==> src/rtl/mult32_pkg.sv <==
// Shared types and constants for the sequential 32x32 multiplier controller.
// Content: FSM state enum, datapath widths, and a helper that checks whether
// the multiplier bytes above a row are all zero. Only the early-exit build
// calls that helper.
package mult32_pkg;

  localparam int unsigned MULT_BYTE_W = 8;
  localparam int unsigned MULT_ROWS   = 4;
  localparam int unsigned MULT_ROW_W  = 40;
  localparam int unsigned MULT_PROD_W = 64;

  typedef enum logic [1:0] {
    StIdle,
    StRun,
    StDone
  } mult_state_t;

  // True when every multiplier byte above row k is zero. Row 3 has no
  // bytes above it, so it always reports true.
  function automatic logic upper_bytes_zero(input logic [31:0] b, input logic [1:0] k);
    unique case (k)
      2'd0:    return b[31:8] == 24'd0;
      2'd1:    return b[31:16] == 16'd0;
      2'd2:    return b[31:24] == 8'd0;
      default: return 1'b1;
    endcase
  endfunction

endpackage

==> src/rtl/mult32_seq_acc_if.sv <==
// Handshake and combiner bundle for mult32_seq_acc.
// Operand side:  in_valid, in_ready, a_in, b_in.
// Combiner side: pp_a..pp_d out to the row combiner, row_sum back from it.
// Result side:   out_valid, out_ready, product.
// Modport slave is the multiplier's view. Modport master is the
// environment's view, which includes the combiner.
interface mult32_seq_acc_if;

  logic                                in_valid;
  logic                                in_ready;
  logic [31:0]                         a_in;
  logic [31:0]                         b_in;
  logic [15:0]                         pp_a;
  logic [15:0]                         pp_b;
  logic [15:0]                         pp_c;
  logic [15:0]                         pp_d;
  logic [mult32_pkg::MULT_ROW_W-1:0]   row_sum;
  logic                                out_valid;
  logic                                out_ready;
  logic [mult32_pkg::MULT_PROD_W-1:0]  product;

  modport slave (
    input  in_valid, a_in, b_in, row_sum, out_ready,
    output in_ready, pp_a, pp_b, pp_c, pp_d, out_valid, product
  );

  modport master (
    output in_valid, a_in, b_in, row_sum, out_ready,
    input  in_ready, pp_a, pp_b, pp_c, pp_d, out_valid, product
  );

endinterface

==> src/rtl/pp_gen8x32.sv <==
// Combinational partial-product generator.
// Multiplies each byte of the 32-bit multiplicand by one multiplier byte.
// Ports:
//   a_i    - multiplicand (32b)
//   bk_i   - current multiplier byte (8b)
//   pp_a_o - a_i[7:0]   * bk_i (16b)
//   pp_b_o - a_i[15:8]  * bk_i (16b)
//   pp_c_o - a_i[23:16] * bk_i (16b)
//   pp_d_o - a_i[31:24] * bk_i (16b)
module pp_gen8x32 (
  input  logic [31:0] a_i,
  input  logic [7:0]  bk_i,
  output logic [15:0] pp_a_o,
  output logic [15:0] pp_b_o,
  output logic [15:0] pp_c_o,
  output logic [15:0] pp_d_o
);

  // Widen both operands so an 8x8 product keeps all 16 bits.
  always_comb begin
    pp_a_o = 16'(a_i[7:0])   * 16'(bk_i);
    pp_b_o = 16'(a_i[15:8])  * 16'(bk_i);
    pp_c_o = 16'(a_i[23:16]) * 16'(bk_i);
    pp_d_o = 16'(a_i[31:24]) * 16'(bk_i);
  end

endmodule

==> src/rtl/mult32_seq_acc.sv <==
// Sequential 32x32 unsigned multiplier controller.
// Each cycle it feeds four 8x8 lane products for one multiplier byte to an
// external row combiner. It then adds the combiner's 40-bit row sum, shifted
// by 8*k, into a 64-bit accumulator.
// Ports:
//   clk   - rising-edge clock
//   rst_n - asynchronous active-low reset
//   bus   - mult32_seq_acc_if.slave (operand/result handshakes, pp_*, row_sum)
// Optional feature: defining MULT32_EARLY_EXIT_EN ends RUN once every
// multiplier byte that remains is zero. The product value does not change.
module mult32_seq_acc
  import mult32_pkg::*;
(
  input  logic               clk,
  input  logic               rst_n,
  mult32_seq_acc_if.slave    bus
);

  mult_state_t             state_q, state_d;
  logic [31:0]             a_q, a_d;
  logic [31:0]             b_q, b_d;
  logic [MULT_PROD_W-1:0]  acc_q, acc_d;
  logic [1:0]              k_q, k_d;

  logic [7:0]  bk;
  logic [15:0] lane_a, lane_b, lane_c, lane_d;
  logic        last_row;

  assign bk = b_q[{k_q, 3'b000} +: MULT_BYTE_W];

  pp_gen8x32 u_pp_gen (
    .a_i    (a_q),
    .bk_i   (bk),
    .pp_a_o (lane_a),
    .pp_b_o (lane_b),
    .pp_c_o (lane_c),
    .pp_d_o (lane_d)
  );

`ifdef MULT32_EARLY_EXIT_EN
  assign last_row = (k_q == 2'd3) || upper_bytes_zero(b_q, k_q);
`else
  assign last_row = (k_q == 2'd3);
`endif

  // State register
  always_ff @(posedge clk or negedge rst_n) begin
    if (!rst_n) begin
      state_q <= StIdle;
    end else begin
      state_q <= state_d;
    end
  end

  // Next-state logic
  always_comb begin
    state_d = state_q;
    unique case (state_q)
      StIdle:  if (bus.in_valid) state_d = StRun;
      StRun:   if (last_row) state_d = StDone;
      StDone:  if (bus.out_ready) state_d = StIdle;
      default: state_d = StIdle;
    endcase
  end

  // Datapath next state
  always_comb begin
    a_d   = a_q;
    b_d   = b_q;
    acc_d = acc_q;
    k_d   = k_q;
    if (state_q == StIdle && bus.in_valid) begin
      a_d   = bus.a_in;
      b_d   = bus.b_in;
      acc_d = '0;
      k_d   = '0;
    end else if (state_q == StRun) begin
      // The true product is below 2^64, so this addition never carries out.
      acc_d = acc_q + (MULT_PROD_W'(bus.row_sum) << {k_q, 3'b000});
      k_d   = k_q + 2'd1;
    end
  end

  always_ff @(posedge clk or negedge rst_n) begin
    if (!rst_n) begin
      a_q   <= '0;
      b_q   <= '0;
      acc_q <= '0;
      k_q   <= '0;
    end else begin
      a_q   <= a_d;
      b_q   <= b_d;
      acc_q <= acc_d;
      k_q   <= k_d;
    end
  end

  // Outputs. Every output depends only on registers.
  always_comb begin
    bus.in_ready  = (state_q == StIdle);
    bus.out_valid = (state_q == StDone);
    bus.product   = (state_q == StDone) ? acc_q : '0;
    if (state_q == StRun) begin
      bus.pp_a = lane_a;
      bus.pp_b = lane_b;
      bus.pp_c = lane_c;
      bus.pp_d = lane_d;
    end else begin
      bus.pp_a = '0;
      bus.pp_b = '0;
      bus.pp_c = '0;
      bus.pp_d = '0;
    end
  end

endmodule

==> src/flat_wrapper.sv <==
// flat-port wrapper written by rule: the top's interface ports become plain ports
module mult32_seq_acc_flat import mult32_pkg::*;
  (clk, rst_n, bus_in_valid, bus_a_in, bus_b_in, bus_row_sum, bus_out_ready, bus_in_ready, bus_pp_a, bus_pp_b, bus_pp_c, bus_pp_d, bus_out_valid, bus_product);
  mult32_seq_acc_if bus_i ();
  input  logic clk;
  input  logic rst_n;
  input wire logic [$bits(bus_i.in_valid)-1:0] bus_in_valid;
  input wire logic [$bits(bus_i.a_in)-1:0] bus_a_in;
  input wire logic [$bits(bus_i.b_in)-1:0] bus_b_in;
  input wire logic [$bits(bus_i.row_sum)-1:0] bus_row_sum;
  input wire logic [$bits(bus_i.out_ready)-1:0] bus_out_ready;
  output wire logic [$bits(bus_i.in_ready)-1:0] bus_in_ready;
  output wire logic [$bits(bus_i.pp_a)-1:0] bus_pp_a;
  output wire logic [$bits(bus_i.pp_b)-1:0] bus_pp_b;
  output wire logic [$bits(bus_i.pp_c)-1:0] bus_pp_c;
  output wire logic [$bits(bus_i.pp_d)-1:0] bus_pp_d;
  output wire logic [$bits(bus_i.out_valid)-1:0] bus_out_valid;
  output wire logic [$bits(bus_i.product)-1:0] bus_product;
  assign bus_i.in_valid = bus_in_valid;
  assign bus_i.a_in = bus_a_in;
  assign bus_i.b_in = bus_b_in;
  assign bus_i.row_sum = bus_row_sum;
  assign bus_i.out_ready = bus_out_ready;
  assign bus_in_ready = bus_i.in_ready;
  assign bus_pp_a = bus_i.pp_a;
  assign bus_pp_b = bus_i.pp_b;
  assign bus_pp_c = bus_i.pp_c;
  assign bus_pp_d = bus_i.pp_d;
  assign bus_out_valid = bus_i.out_valid;
  assign bus_product = bus_i.product;
  mult32_seq_acc u_core (.clk(clk), .rst_n(rst_n), .bus(bus_i));
endmodule
==> config.mk <==
export PLATFORM = ihp-sg13g2
export DESIGN_NAME = mult32_seq_acc_flat
export DESIGN_NICKNAME = d
export VERILOG_FILES = /design/src/rtl/mult32_pkg.sv /design/src/rtl/mult32_seq_acc_if.sv /design/src/rtl/pp_gen8x32.sv /design/src/rtl/mult32_seq_acc.sv /design/src/flat_wrapper.sv
export SDC_FILE = /design/constraint.sdc
export NUM_CORES = 1
export LEC_CHECK = 0
export BUFFER_PORTS_ARGS = -buffer_cell sg13g2_buf_2
export CORE_UTILIZATION = 45
export CTS_BUF_LIST = sg13g2_buf_4 sg13g2_buf_8
export CTS_CLUSTER_SIZE = 5
export DETAILED_ROUTE_END_ITERATION = 10
export SYNTH_ARGS = -nofsm -noshare
export SYNTH_HDL_FRONTEND = slang
export SYNTH_HIERARCHICAL = 1
export SYNTH_SLANG_ARGS = --single-unit
export TNS_END_PERCENT = 50
==> constraint.sdc <==
create_clock -name clk -period 3.9 [get_ports clk]
set_clock_uncertainty 0.05 [all_clocks]
set_input_delay 0.195 -clock clk [delete_from_list [all_inputs] [get_ports clk]]
set_output_delay 0.195 -clock clk [all_outputs]
set_load 0.01 [all_outputs]
* After elaboration in Yosys (flattened, before gate mapping) *
Cells that the tools add are included.

cells by class
  add/sub/neg operators = 2
  $mul = 4
  eq/ne operators = 6
  shift-type cells = 2
  mux-type cells = 13
  reduce and logical (&&, ||, !) cells = 4

operator list
  kind                 number
  $mux 64              3
  $add 64x64->64       1
  $mul 8x8->16         4
  $mux 16              4
  $shl 40x5->64        1
  $shiftx 32x6->8      1
  $mux 2               5
  $pmux 2 s3           1
  $eq 2x2->1 const B   2
  $ne 2x2->1 const B   2
  $reduce_and 3->1     1
  $add 2x1->2 const B  1
  $eq 2x1->1 const B   1
  $logic_not 2->1      1
  $ne 2x1->1 const B   1
  $reduce_bool 2->1    1
  $logic_and 1x1->1    1

storage, ports and cells
  register bits = 132
  input port bits = 108
  output and inout port bits = 130
  logic and storage cells = 36

* Logic depth before layout (Yosys ltp) *
Gate-level depths: netlist of run 1.

  depth in word-level cells = 4
  mapped depth = 31
  depth with buffers taken out = 16

* By module *
The synthesis of run 1 kept the hierarchy.

modules (own cells, without submodules)
  module          times used  cells an instance  area an instance (sq um)  sequential area each (sq um)
  mult32_seq_acc  1           1,629              22,249.9                  6,466.5
  pp_gen8x32      1           1,984              20,349.8                  0.0

* Worst setup path after synthesis of run 1 *
No wires, ideal clock.

  path kind = register to output
  from = reg u_core.k_q[0]
  to = out bus_pp_a[13]
  arrival = 3.501 ns
  data required time = 3.655 ns
  path slack = 0.154 ns
  stages on the path, launching flop included = 29
  path buffers = 12
  cell sequence = dfrbpq_1 buf_16 buf_8 buf_8 buf_4 buf_8 buf_2 mux4_1 buf_16 a22oi_1 o21ai_1 xnor2_1 or3_1 buf_2 and4_1 or4_1 buf_2 and2_1 a221oi_1 buf_2 nand2_1 a221oi_1 buf_2 a21oi_2 or3_1 buf_2 mux2_1 xnor2_1 and2_1

on the way
  cells in the longest elaborated chain, start to end = 3

ends and longest elaborated chain
  what                    RTL line               source
  start, declared         mult32_seq_acc.sv:23   logic [1:0] k_q, k_d;
  start signal, assigned  mult32_seq_acc.sv:94   k_q <= k_d;
  $shiftx 32x6->8         mult32_seq_acc.sv:29   assign bk = b_q[{k_q, 3'b000} +: MULT_BYTE_W];
  net u_core.bk[4]        mult32_seq_acc.sv:25   logic [7:0] bk;
  $mul 8x8->16            pp_gen8x32.sv:21       pp_a_o = 16'(a_i[7:0]) * 16'(bk_i);
  net u_core.lane_a[13]   mult32_seq_acc.sv:26   logic [15:0] lane_a, lane_b, lane_c, lane_d;
  $mux 16                 mult32_seq_acc.sv:103  if (state_q == StRun) begin
  end, declared           flat_wrapper.sv:13     output wire logic [$bits(bus_i.pp_a)-1:0] bus_pp_a;

The timed path passes the listed nets, and every way through them passes these cells.

* Final worst setup path of run 1 *
  from = reg u_core.k_q[0]
  to = out bus_pp_a[15]

The elaborated chain is that of the path after synthesis.

==> results of run 1 <==
==> final timing paths <==
check / to / slack (ns) / cells past startpoint
min reg2reg: u_core/b_q[4] / 0.27 / 1
max in group asynchronous: u_core/acc_q[61] / 2.61 / 5
min: u_core/a_q[27] / 0.12 / 1
max reg2reg: u_core/acc_q[47] / 0.19 / 18
min in group clk: u_core/acc_q[60] / 0.12 / 3
max: bus_pp_a[15] / -0.02 / 21
==> flip-flops by register name, indices dropped and copies added, names as in the netlist <==
register        flops
u_core/a_q         32
u_core/k_q          2
u_core/state_q      2
u_core/acc_q       64
u_core/b_q         32
==> worst register-to-register path: cells and delay by family (launching register included) <==
family          cells  stage delay [ns]
xor+xnor            1             0.17
simple gates        8             1.34
mux                 1             0.36
flops               1             0.27
buf+inv             5             1.09
compound gates      3             0.30
==> metal layers <==
| layer | global-route usage (%) | vias up | routed length (um) |
|---|---|---|---|
| Metal1 | - | 12997 | - |
| Metal2 | 23.21 | 11315 | 48070 |
| Metal3 | 19.11 | 618 | 48590 |
| Metal4 | 0.2553 | 5 | 3501 |
| Metal5 | 0 | - | 31 |
==> kinds of logic (layout without fill, tap and decap cells) <==
group                  count (synthesis)  count (layout)  synth area share, %
AO/OA/AOI/OAI                        799             799                18.99
buffers and inverters                577             985                12.33
XOR/XNOR                             442             442                15.06
AND/OR/NAND/NOR                     1509            1509                30.79
flip-flops                           132             132                15.18
multiplexers                         154             154                7.645
==> per-stage QoR <==
stage	setup TNS (ns)	std cells	instance area [um^2]	utilization [%]	worst slack, ns
2_1_floorplan	0	3613	42600	-	0.1537
3_3_place_gp	0	3697	42390	45.07	0.07069
3_5_place_dp	0	3697	42390	45.07	0.01477
4_1_cts	0	3881	45120	47.97	0.001997
5_1_grt	-3.189	4021	47200	50.18	-0.2882
6_report	-0.01980	4021	47200	50.18	-0.01980
==> repair_timing <==
item                                    CTS  global route
cloned                                    0             0
resized for setup                        31           153
endpoints found under the setup margin   23            36
hold buffers                             52            13
pin swaps                                55           155
endpoints found under the hold margin    52            13
setup buffers                            79           131
==> cell usage after synthesis, drive strengths merged (63+ instances only) <==
master / number / area share (%)
nand3: 113 / 2.4
a21o: 83 / 2.5
nor2: 195 / 3.3
inv: 124 / 1.6
and2: 242 / 5.2
nor2b: 64 / 1.4
nand2: 500 / 8.6
a22oi: 111 / 2.8
o21ai: 352 / 7.5
a21oi: 202 / 4.4
nor3: 66 / 1.5
xor2: 124 / 4.2
mux2: 131 / 5.6
nand4: 63 / 1.6
or2: 83 / 1.8
buf: 453 / 11
xnor2: 318 / 11
nand2b: 68 / 1.4
dfrbpq: 132 / 15
==> area by class of cell <==
class                           count  area share (%)
Inverter                          124           1.445
Clock buffer                       49           2.449
Clock inverter                      4         0.04613
Sequential cell                   132           13.71
Timing Repair Buffer              808           16.25
Multi-Input combinational cell   2904           66.10
==> key figures, run 1 <==
Status
  – Status: finished, violations left
  – Failing checks: fanout limit, setup timing

Clock network
  – Reg clk slew, reported paths: 0.03 ns
  – Worst-skew pair later-pin latency: 0.33 ns
  – CTS tree: built
  – CTS max path bufs: 3
  – Root Buffer: buf_8
  – CTS H-Tree Depth: 5
  – Num Clock Sinks: 132
  – CTS Buf Count: 49

Global routing
  – Vias in the first global route: 23,934
  – First-pass GRT wire length: 151,200 um
  – Largest net degree at the start of global routing: 17
  – Initial antenna violation count: 0
  – Global-route usage over all layers: 10.57%
  – Grt total ovfl: 0

Critical path
  – CP Launch Type: register
  – CP Max Fanout: 7
  – Crit Path Class: reg -> out
  – Critical path arrival: 3.67 ns
  – Critical Path Max Stage Delay: 0.29 ns
  – Critical R2R Launch: u_core/k_q[0]
  – Crit-path cells: buf_8, mux4_1, buf_2, buf_1, and4_1, a22oi_1, o21ai_1, buf_2, o21ai_1, a22oi_1, or4_1, and2_2, a221oi_1, nand2_1, a221oi_1, a21oi_2, or3_1, a221oi_1, or2_1, and2_1, buf_2
  – CP endpoint kind: output pin
  – Req. time, crit path: 3.65 ns
  – Crit path max-delay family: compound AO/OA/AOI/OAI gates
  – Worst setup path startpoint: u_core/k_q[0]
  – Worst path bufs/invs: 5
  – Slowest-stage cell, CP: mux4_1

Synth
  – Prevailing post-synth register cell: dfrbpq_1
  – Avg Cell Area, Syn: 11.79 um^2
  – Cells after Synth: 3,613
  – Synthesized area: 42,600 um^2
  – Yosys cell types: 40
  – Sequential area share after synthesis: 15.18%
  – FF+latch count, synth: 132
  – Yosys Warn Count: 5
  – Syn_nets: 3,721

Placed design
  – GPL Wtd Cong: 0.5296
  – Post-DP HPWL: 79,040 um
  – Port bufs: 237

Route
  – DR iter-0 viols: 1,276
  – First-pass DRT Iterations: 5
  – Vias per cell: 6.201
  – Drt wl/cell: 24.92 um
  – Final ANT Viol Nets: 0
  – Total Wirelength: 100,200 um
  – Via count: 24,935
  – Drc violations: 0

STA
  – Max-fanout violation count: 1
  – Slew headroom: 74.72%
  – RSZ-0062 raised after global routing: yes
  – Final setup viols: 1
  – Hold Vio Cnt, Final: 0
  – Final period util: 100.5%
  – Worst slew pin tran: 0.6338 ns
  – Pins over their slew limit: 0
  – Final WS setup: -0.01980 ns
  – Fmax: 255.1 MHz
  – Final hold slack: 0.1153 ns
  – Tmin final: 3.920 ns

Finish
  – Commonest non-fill, non-tap cell in the layout: nand2_1
  – Register Area: 6470 um^2
  – Fillers: 5,754
  – Layout cell share with drive strength beyond 1: 12.63%
  – Most frequent cells in the layout: 468 x nand2_1, 396 x buf_1, 352 x o21ai_1, 318 x xnor2_1, 306 x buf_2
  – Layout Nets: 4,127
  – Diode count: 0
  – Multi-input gate area: 31,200 um^2
  – Layout area overhead: 10.79%

Die
  – Die Area: 117,400 um^2
  – Core area: 94,060 um^2
  – Starting Density: 45.30%
  – Num rows: 81
  – Ports: 238
  – Tap cells: 0
  – Chip height: 342.7 um
  – Die X: 342.7 um

Worst hold path
  – Min-delay worst type: in -> async

Run
  – Number of max-cap violations: 0
Power of run 1 is not shown: default switching activity piles up to over one toggle a cycle in this logic, so the estimate is an artifact.
==> run 2: changes to the inputs <==
--- a/config.mk
+++ b/config.mk
@@ -10,6 +10,8 @@
 export CTS_BUF_LIST = sg13g2_buf_4 sg13g2_buf_8
 export CTS_CLUSTER_SIZE = 5
 export DETAILED_ROUTE_END_ITERATION = 10
+export PLACE_DENSITY = 0.72
+export REMOVE_ABC_BUFFERS = 1
 export SYNTH_ARGS = -nofsm -noshare
 export SYNTH_HDL_FRONTEND = slang
 export SYNTH_HIERARCHICAL = 1
==> run 2 against run 1 <==
The flow finishes with violations (fanout limit). First-iteration DRC count rose by 31%. Fmax grew 3.9%. Register-to-register slack improved by 0.09 ns. Sequential share of layout area up 0.21 points. Worst hold slack got worse by 0.074 ns. Via count up 1.7%. Die area unchanged. Core utilization fell by 0.76 points. Largest cell class unchanged. Highest routed layer unchanged.
==> key figures, run 2 (synthesized netlist as in run 1, its figures left out) <==
STA
  – Pins over their slew limit: 0
  – Final setup viols: 0
  – RSZ-0062 raised after global routing: yes
  – Setup TNS: 0 ns
  – Final period util: 96.70%
  – Tmin final: 3.771 ns
  – Slew headroom: 82.84%
  – Final hold slack: 0.04172 ns
  – Final WS setup: 0.1289 ns
  – Worst slew pin tran: 0.4303 ns
  – Hold Vio Cnt, Final: 0
  – Fmax: 265.2 MHz
  – Max-fanout violation count: 1

Worst hold path
  – Min-delay worst type: in -> reg
  – Min-Delay Endpoint: u_core/a_q[26]
  – Hold path start: bus_a_in[26]
  – Hold Path Depth: 2

Clock network
  – CTS Buf Count: 49
  – Reg clk slew, reported paths: 0.03 ns
  – Root Buffer: buf_8
  – CTS H-Tree Depth: 5
  – Worst-skew pair later-pin latency: 0.34 ns
  – CTS max path bufs: 3
  – CTS tree: built
  – Num Clock Sinks: 132

Route
  – Final ANT Viol Nets: 0
  – DR WL Metal4: 5607 um
  – DR iter-0 viols: 1,676
  – Total Wirelength: 101,200 um
  – Via count: 25,366
  – Vias per cell: 6.383
  – First-pass DRT Iterations: 7
  – Drc violations: 0
  – WL Metal3: 42,870 um
  – Wl on Metal2: 52,680 um
  – Drt wl/cell: 25.47 um

Finish
  – Layout cell share with drive strength beyond 1: 11.65%
  – Max reg flops: 64
  – Top reg by flops: u_core/acc_q
  – Layout area overhead: 9.105%
  – Post-layout util: 49.42%
  – Diode count: 0
  – Most frequent cells in the layout: 474 x nand2_1, 377 x buf_1, 352 x o21ai_1, 318 x xnor2_1, 295 x buf_2
  – Commonest non-fill, non-tap cell in the layout: nand2_1
  – Layout Nets: 4,080
  – Largest regs: u_core/acc_q: 64 flops, u_core/a_q: 32 flops, u_core/b_q: 32 flops

Die
  – Chip height: 342.7 um
  – Die Area: 117,400 um^2
  – Core area: 94,060 um^2
  – Tap cells: 0
  – Starting Density: 45.30%
  – Ports: 238
  – Num rows: 81
  – Die X: 342.7 um

Critical path
  – R2R cell count: 18
  – CP Max Fanout: 7
  – Critical path arrival: 3.53 ns
  – CP endpoint kind: output pin
  – RR Endpoint: u_core/acc_q[60]
  – Critical R2R Launch: u_core/k_q[1]
  – CP Launch Type: register
  – Reg2Reg Setup Slack: 0.28 ns
  – Crit Path Class: reg -> out
  – Req. time, crit path: 3.65 ns

Placed design
  – GPL Wtd Cong: 0.5825
  – Post-DP HPWL: 81,190 um
  – Port bufs: 237
  – DP Worst Slack: 0.002989 ns

Global routing
  – Grt total ovfl: 0
  – Global-route usage over all layers: 10.73%
  – Initial antenna violation count: 0
  – Vias in the first global route: 23,580
  – Largest net degree at the start of global routing: 17
  – First-pass GRT wire length: 152,200 um

Status
  – Failing checks: fanout limit
  – Status: finished, violations left

Run
  – Number of max-cap violations: 0
## run 2: cell types whose count changed in the layout (fill, tap and decap cells not counted), sizes merged
cell | previous run | this run
buf | 792 | 749
dlygate4sd3 | 65 | 61
## run 2: cell type report
| type | count | area (um^2) |
|---|---|---|
| Fill cell | 5724 | 47580 |
| Multi-Input combinational cell | 2904 | 31090 |
| Timing Repair Buffer | 761 | 7067 |
| Sequential cell | 132 | 6470 |
| Clock buffer | 49 | 1156 |
| Inverter | 124 | 680.4 |
| Clock inverter | 4 | 21.77 |
## run 2: worst max path at each step
| stage | slack (ns) | end | startpoint | cells past startpoint |
|---|---|---|---|---|
| 2_1_floorplan | -1.10 | bus_pp_a[13] | u_core/k_q[0] | 16 |
| 3_3_place_gp | 0.12 | bus_pp_a[13] | u_core/k_q[0] | 19 |
| 3_5_place_dp | 0.003 | bus_pp_a[15] | u_core/k_q[0] | 19 |
| 4_1_cts | 0.02 | bus_pp_c[14] | u_core/k_q[0] | 21 |
| 5_1_grt | -0.12 | bus_pp_c[14] | u_core/k_q[0] | 23 |
| 6_report | 0.13 | bus_pp_c[14] | u_core/k_q[0] | 23 |
## run 2: worst max-delay path: stages, from the launching register on
cell      delay, ns
dfrbpq_2       0.22
buf_8          0.10
mux4_1         0.23
buf_8          0.09
buf_16         0.07
buf_16         0.07
nand2_2        0.03
xnor2_1        0.13
xnor2_1        0.17
buf_2          0.12
o21ai_1        0.20
a21o_1         0.18
nand4_1        0.20
buf_1          0.12
a21oi_1        0.15
a21oi_2        0.14
nor3_1         0.17
a221oi_1       0.15
a21o_1         0.15
nand3b_1       0.07
a21o_2         0.14
xnor2_1        0.10
and2_1         0.10
buf_2          0.09
## run 2: per-layer routing
layer | track usage [%] | share of wire [%]
Metal4 | 0.3561 | 5.5
Metal3 | 16.77 | 42
Metal5 | 0 | 0.059
Metal2 | 26.75 | 52
## run 2: what timing repair did
item,4_1_cts,5_1_grt
hold buffers,56,5
setup buffers,45,118
hold endpoints to repair,56,5
pin swaps,24,135
endpoints found under the setup margin,19,28
gates resized for setup,6,101
## run 2: metrics by stage
step | instances | cell area (um^2)
after floorplan | 3160 | 38030
after global placement | 3697 | 42510
after detailed placement | 3697 | 42510
after CTS | 3851 | 44980
after global routing | 3974 | 46480
final | 3974 | 46480
Power of run 2 is left out for the same reason.
==> run 3: changes to the inputs <==
--- a/config.mk
+++ b/config.mk
@@ -11,6 +11,7 @@
 export CTS_CLUSTER_SIZE = 5
 export DETAILED_ROUTE_END_ITERATION = 10
 export PLACE_DENSITY = 0.72
+export RECOVER_POWER = 100
 export REMOVE_ABC_BUFFERS = 1
 export SYNTH_ARGS = -nofsm -noshare
 export SYNTH_HDL_FRONTEND = slang
==> constraint.sdc (replaced) <==
create_clock -name clk -period 3.9 [get_ports clk]
set_clock_uncertainty 0.05 [all_clocks]
set_input_delay 0.195 -clock clk [delete_from_list [all_inputs] [get_ports clk]]
set_output_delay 0.195 -clock clk [all_outputs]
set_load 0.02 [all_outputs]
==> run 3 against run 2 <==
Cell count increased by 1.8%. The run still ends with fanout limit unresolved. Core utilization increased by 0.97 points. Sequential share of layout area decreased by 0.27 points. Die area unchanged. Via count increased by 2.1%.
==> key figures, run 3 (synthesized netlist as in run 1, its figures left out) <==
Route
  – Via count: 25,893
  – Final ANT Viol Nets: 0
  – Drc violations: 0
  – DR iter-0 viols: 1,848
  – DR WL Metal4: 5868 um
  – Total Wirelength: 102,600 um
  – WL Metal3: 43,040 um
  – First-pass DRT Iterations: 5
  – Vias per cell: 6.400
  – Drt wl/cell: 25.35 um
  – Wl on Metal2: 53,590 um

Finish
  – Most frequent cells in the layout: 470 x nand2_1, 424 x buf_1, 352 x o21ai_1, 318 x xnor2_1, 296 x buf_2
  – Layout Nets: 4,152
  – Multi-input gate area: 31,180 um^2
  – Diode count: 0
  – Layout cell share with drive strength beyond 1: 12.38%
  – Register Area: 6470 um^2
  – Largest regs: u_core/acc_q: 64 flops, u_core/a_q: 32 flops, u_core/b_q: 32 flops
  – Layout area overhead: 11.26%
  – Top reg by flops: u_core/acc_q
  – Fillers: 5,756
  – Commonest non-fill, non-tap cell in the layout: nand2_1
  – Max reg flops: 64

Die
  – Num rows: 81
  – Die X: 342.7 um
  – Die Area: 117,400 um^2
  – Tap cells: 0
  – Chip height: 342.7 um
  – Ports: 238
  – Starting Density: 45.30%
  – Core area: 94,060 um^2

Clock network
  – Worst-skew pair later-pin latency: 0.34 ns
  – Num Clock Sinks: 132
  – CTS Buf Count: 49
  – CTS tree: built
  – CTS H-Tree Depth: 5
  – CTS max path bufs: 3
  – Root Buffer: buf_8
  – Reg clk slew, reported paths: 0.02 ns

STA
  – Pins over their slew limit: 0
  – Tmin final: 3.890 ns
  – Final hold slack: 0.05883 ns
  – Fmax: 257.1 MHz
  – Slew headroom: 75.04%
  – RSZ-0062 raised after global routing: yes
  – Final period util: 99.74%
  – Hold Vio Cnt, Final: 0
  – Max-fanout violation count: 1
  – Final setup viols: 0
  – Worst slew pin tran: 0.6259 ns

Status
  – Status: finished, violations left
  – Failing checks: fanout limit

Placed design
  – Port bufs: 237
  – Post-DP HPWL: 80,400 um
  – GPL Wtd Cong: 0.5724

Global routing
  – Global-route usage over all layers: 10.65%
  – Largest net degree at the start of global routing: 17
  – First-pass GRT wire length: 150,800 um
  – Vias in the first global route: 23,422
  – Initial antenna violation count: 0
  – Grt total ovfl: 0

Critical path
  – Critical R2R Launch: u_core/k_q[1]
  – R2R cell count: 18
  – CP Max Fanout: 8
  – Worst setup path startpoint: u_core/k_q[0]
  – Req. time, crit path: 3.65 ns
  – CP endpoint kind: output pin
  – Reg2Reg Setup Slack: 0.16 ns
  – CP Launch Type: register
  – Crit Path Class: reg -> out
  – RR Endpoint: u_core/acc_q[44]
  – Critical path arrival: 3.64 ns

Worst hold path
  – Hold Path Depth: 2
  – Hold path start: bus_b_in[28]
  – Min-delay worst type: in -> reg
  – Min-Delay Endpoint: u_core/b_q[28]

Run
  – Number of max-cap violations: 0
## run 3: cell count changes in the layout (fill, tap and decap cells not counted), sizes merged
cell and delta:
dlygate4sd3 +3, buf +69
## run 3: final cells by class
type	count	share of cell area (%)
repair buffers	833	16.64
multi-input cells	2904	65.79
inverters	124	1.439
flip-flops and latches	132	13.65
clock inverters	4	0.04593
clock buffers	49	2.438
## run 3: through the flow
| step | instances | util (%) | area, um^2 | TNS [ns] | worst slack (ns) |
|---|---|---|---|---|---|
| 2_1_floorplan | 3160 | - | 38030 | -24.31 | -1.133 |
| 3_3_place_gp | 3690 | 45.12 | 42440 | 0 | 0.06096 |
| 3_5_place_dp | 3690 | 45.12 | 42440 | -0.09234 | -0.02680 |
| 4_1_cts | 3854 | 47.91 | 45060 | -0.02107 | -0.01280 |
| 5_1_grt | 4046 | 50.39 | 47400 | -2.147 | -0.2088 |
| 6_report | 4046 | 50.39 | 47400 | 0 | 0.01014 |
## run 3: routing by layer
layer,vias up,global-route usage [%],share of wire (%)
Metal4,4,0.2194,5.7
Metal3,873,16.63,42
Metal1,13062,-,-
Metal5,-,0,0.082
Metal2,11954,26.70,52
## run 3: what timing repair did
item,CTS,global route
setup endpoints to repair,26,35
hold buffers,63,1
hold endpoints to repair,63,1
setup buffers,48,192
gates resized for setup,6,157
pin swaps,21,176
## run 3: how the worst max path moves through the flow
stage / depth (start not counted) / slack (ns) / end
after floorplan: 16 / -1.13 / bus_pp_a[13]
after global placement: 19 / 0.06 / bus_pp_a[13]
after detailed placement: 18 / -0.03 / bus_pp_a[13]
after CTS: 20 / -0.01 / bus_pp_c[14]
after global routing: 22 / -0.21 / bus_pp_c[14]
final: 23 / 0.01 / bus_pp_c[14]
## run 3: critical path: stages, from the launching register on
cell and delay [ns]:
dfrbpq_2 0.29, buf_8 0.12, mux4_1 0.23, buf_8 0.10, buf_8 0.08, buf_8 0.08
nand2_2 0.03, xor2_1 0.18, nor2b_2 0.05, o21ai_1 0.19, a21oi_2 0.12, buf_1 0.10
nor4_2 0.23, nor3_2 0.09, o21ai_1 0.13, buf_2 0.13, a21oi_2 0.10, a221oi_1 0.26
a21o_1 0.17, nand3b_1 0.12, a21o_2 0.19, xnor2_1 0.10, and2_1 0.13, buf_8 0.09
Power of run 3 is left out for the same reason.
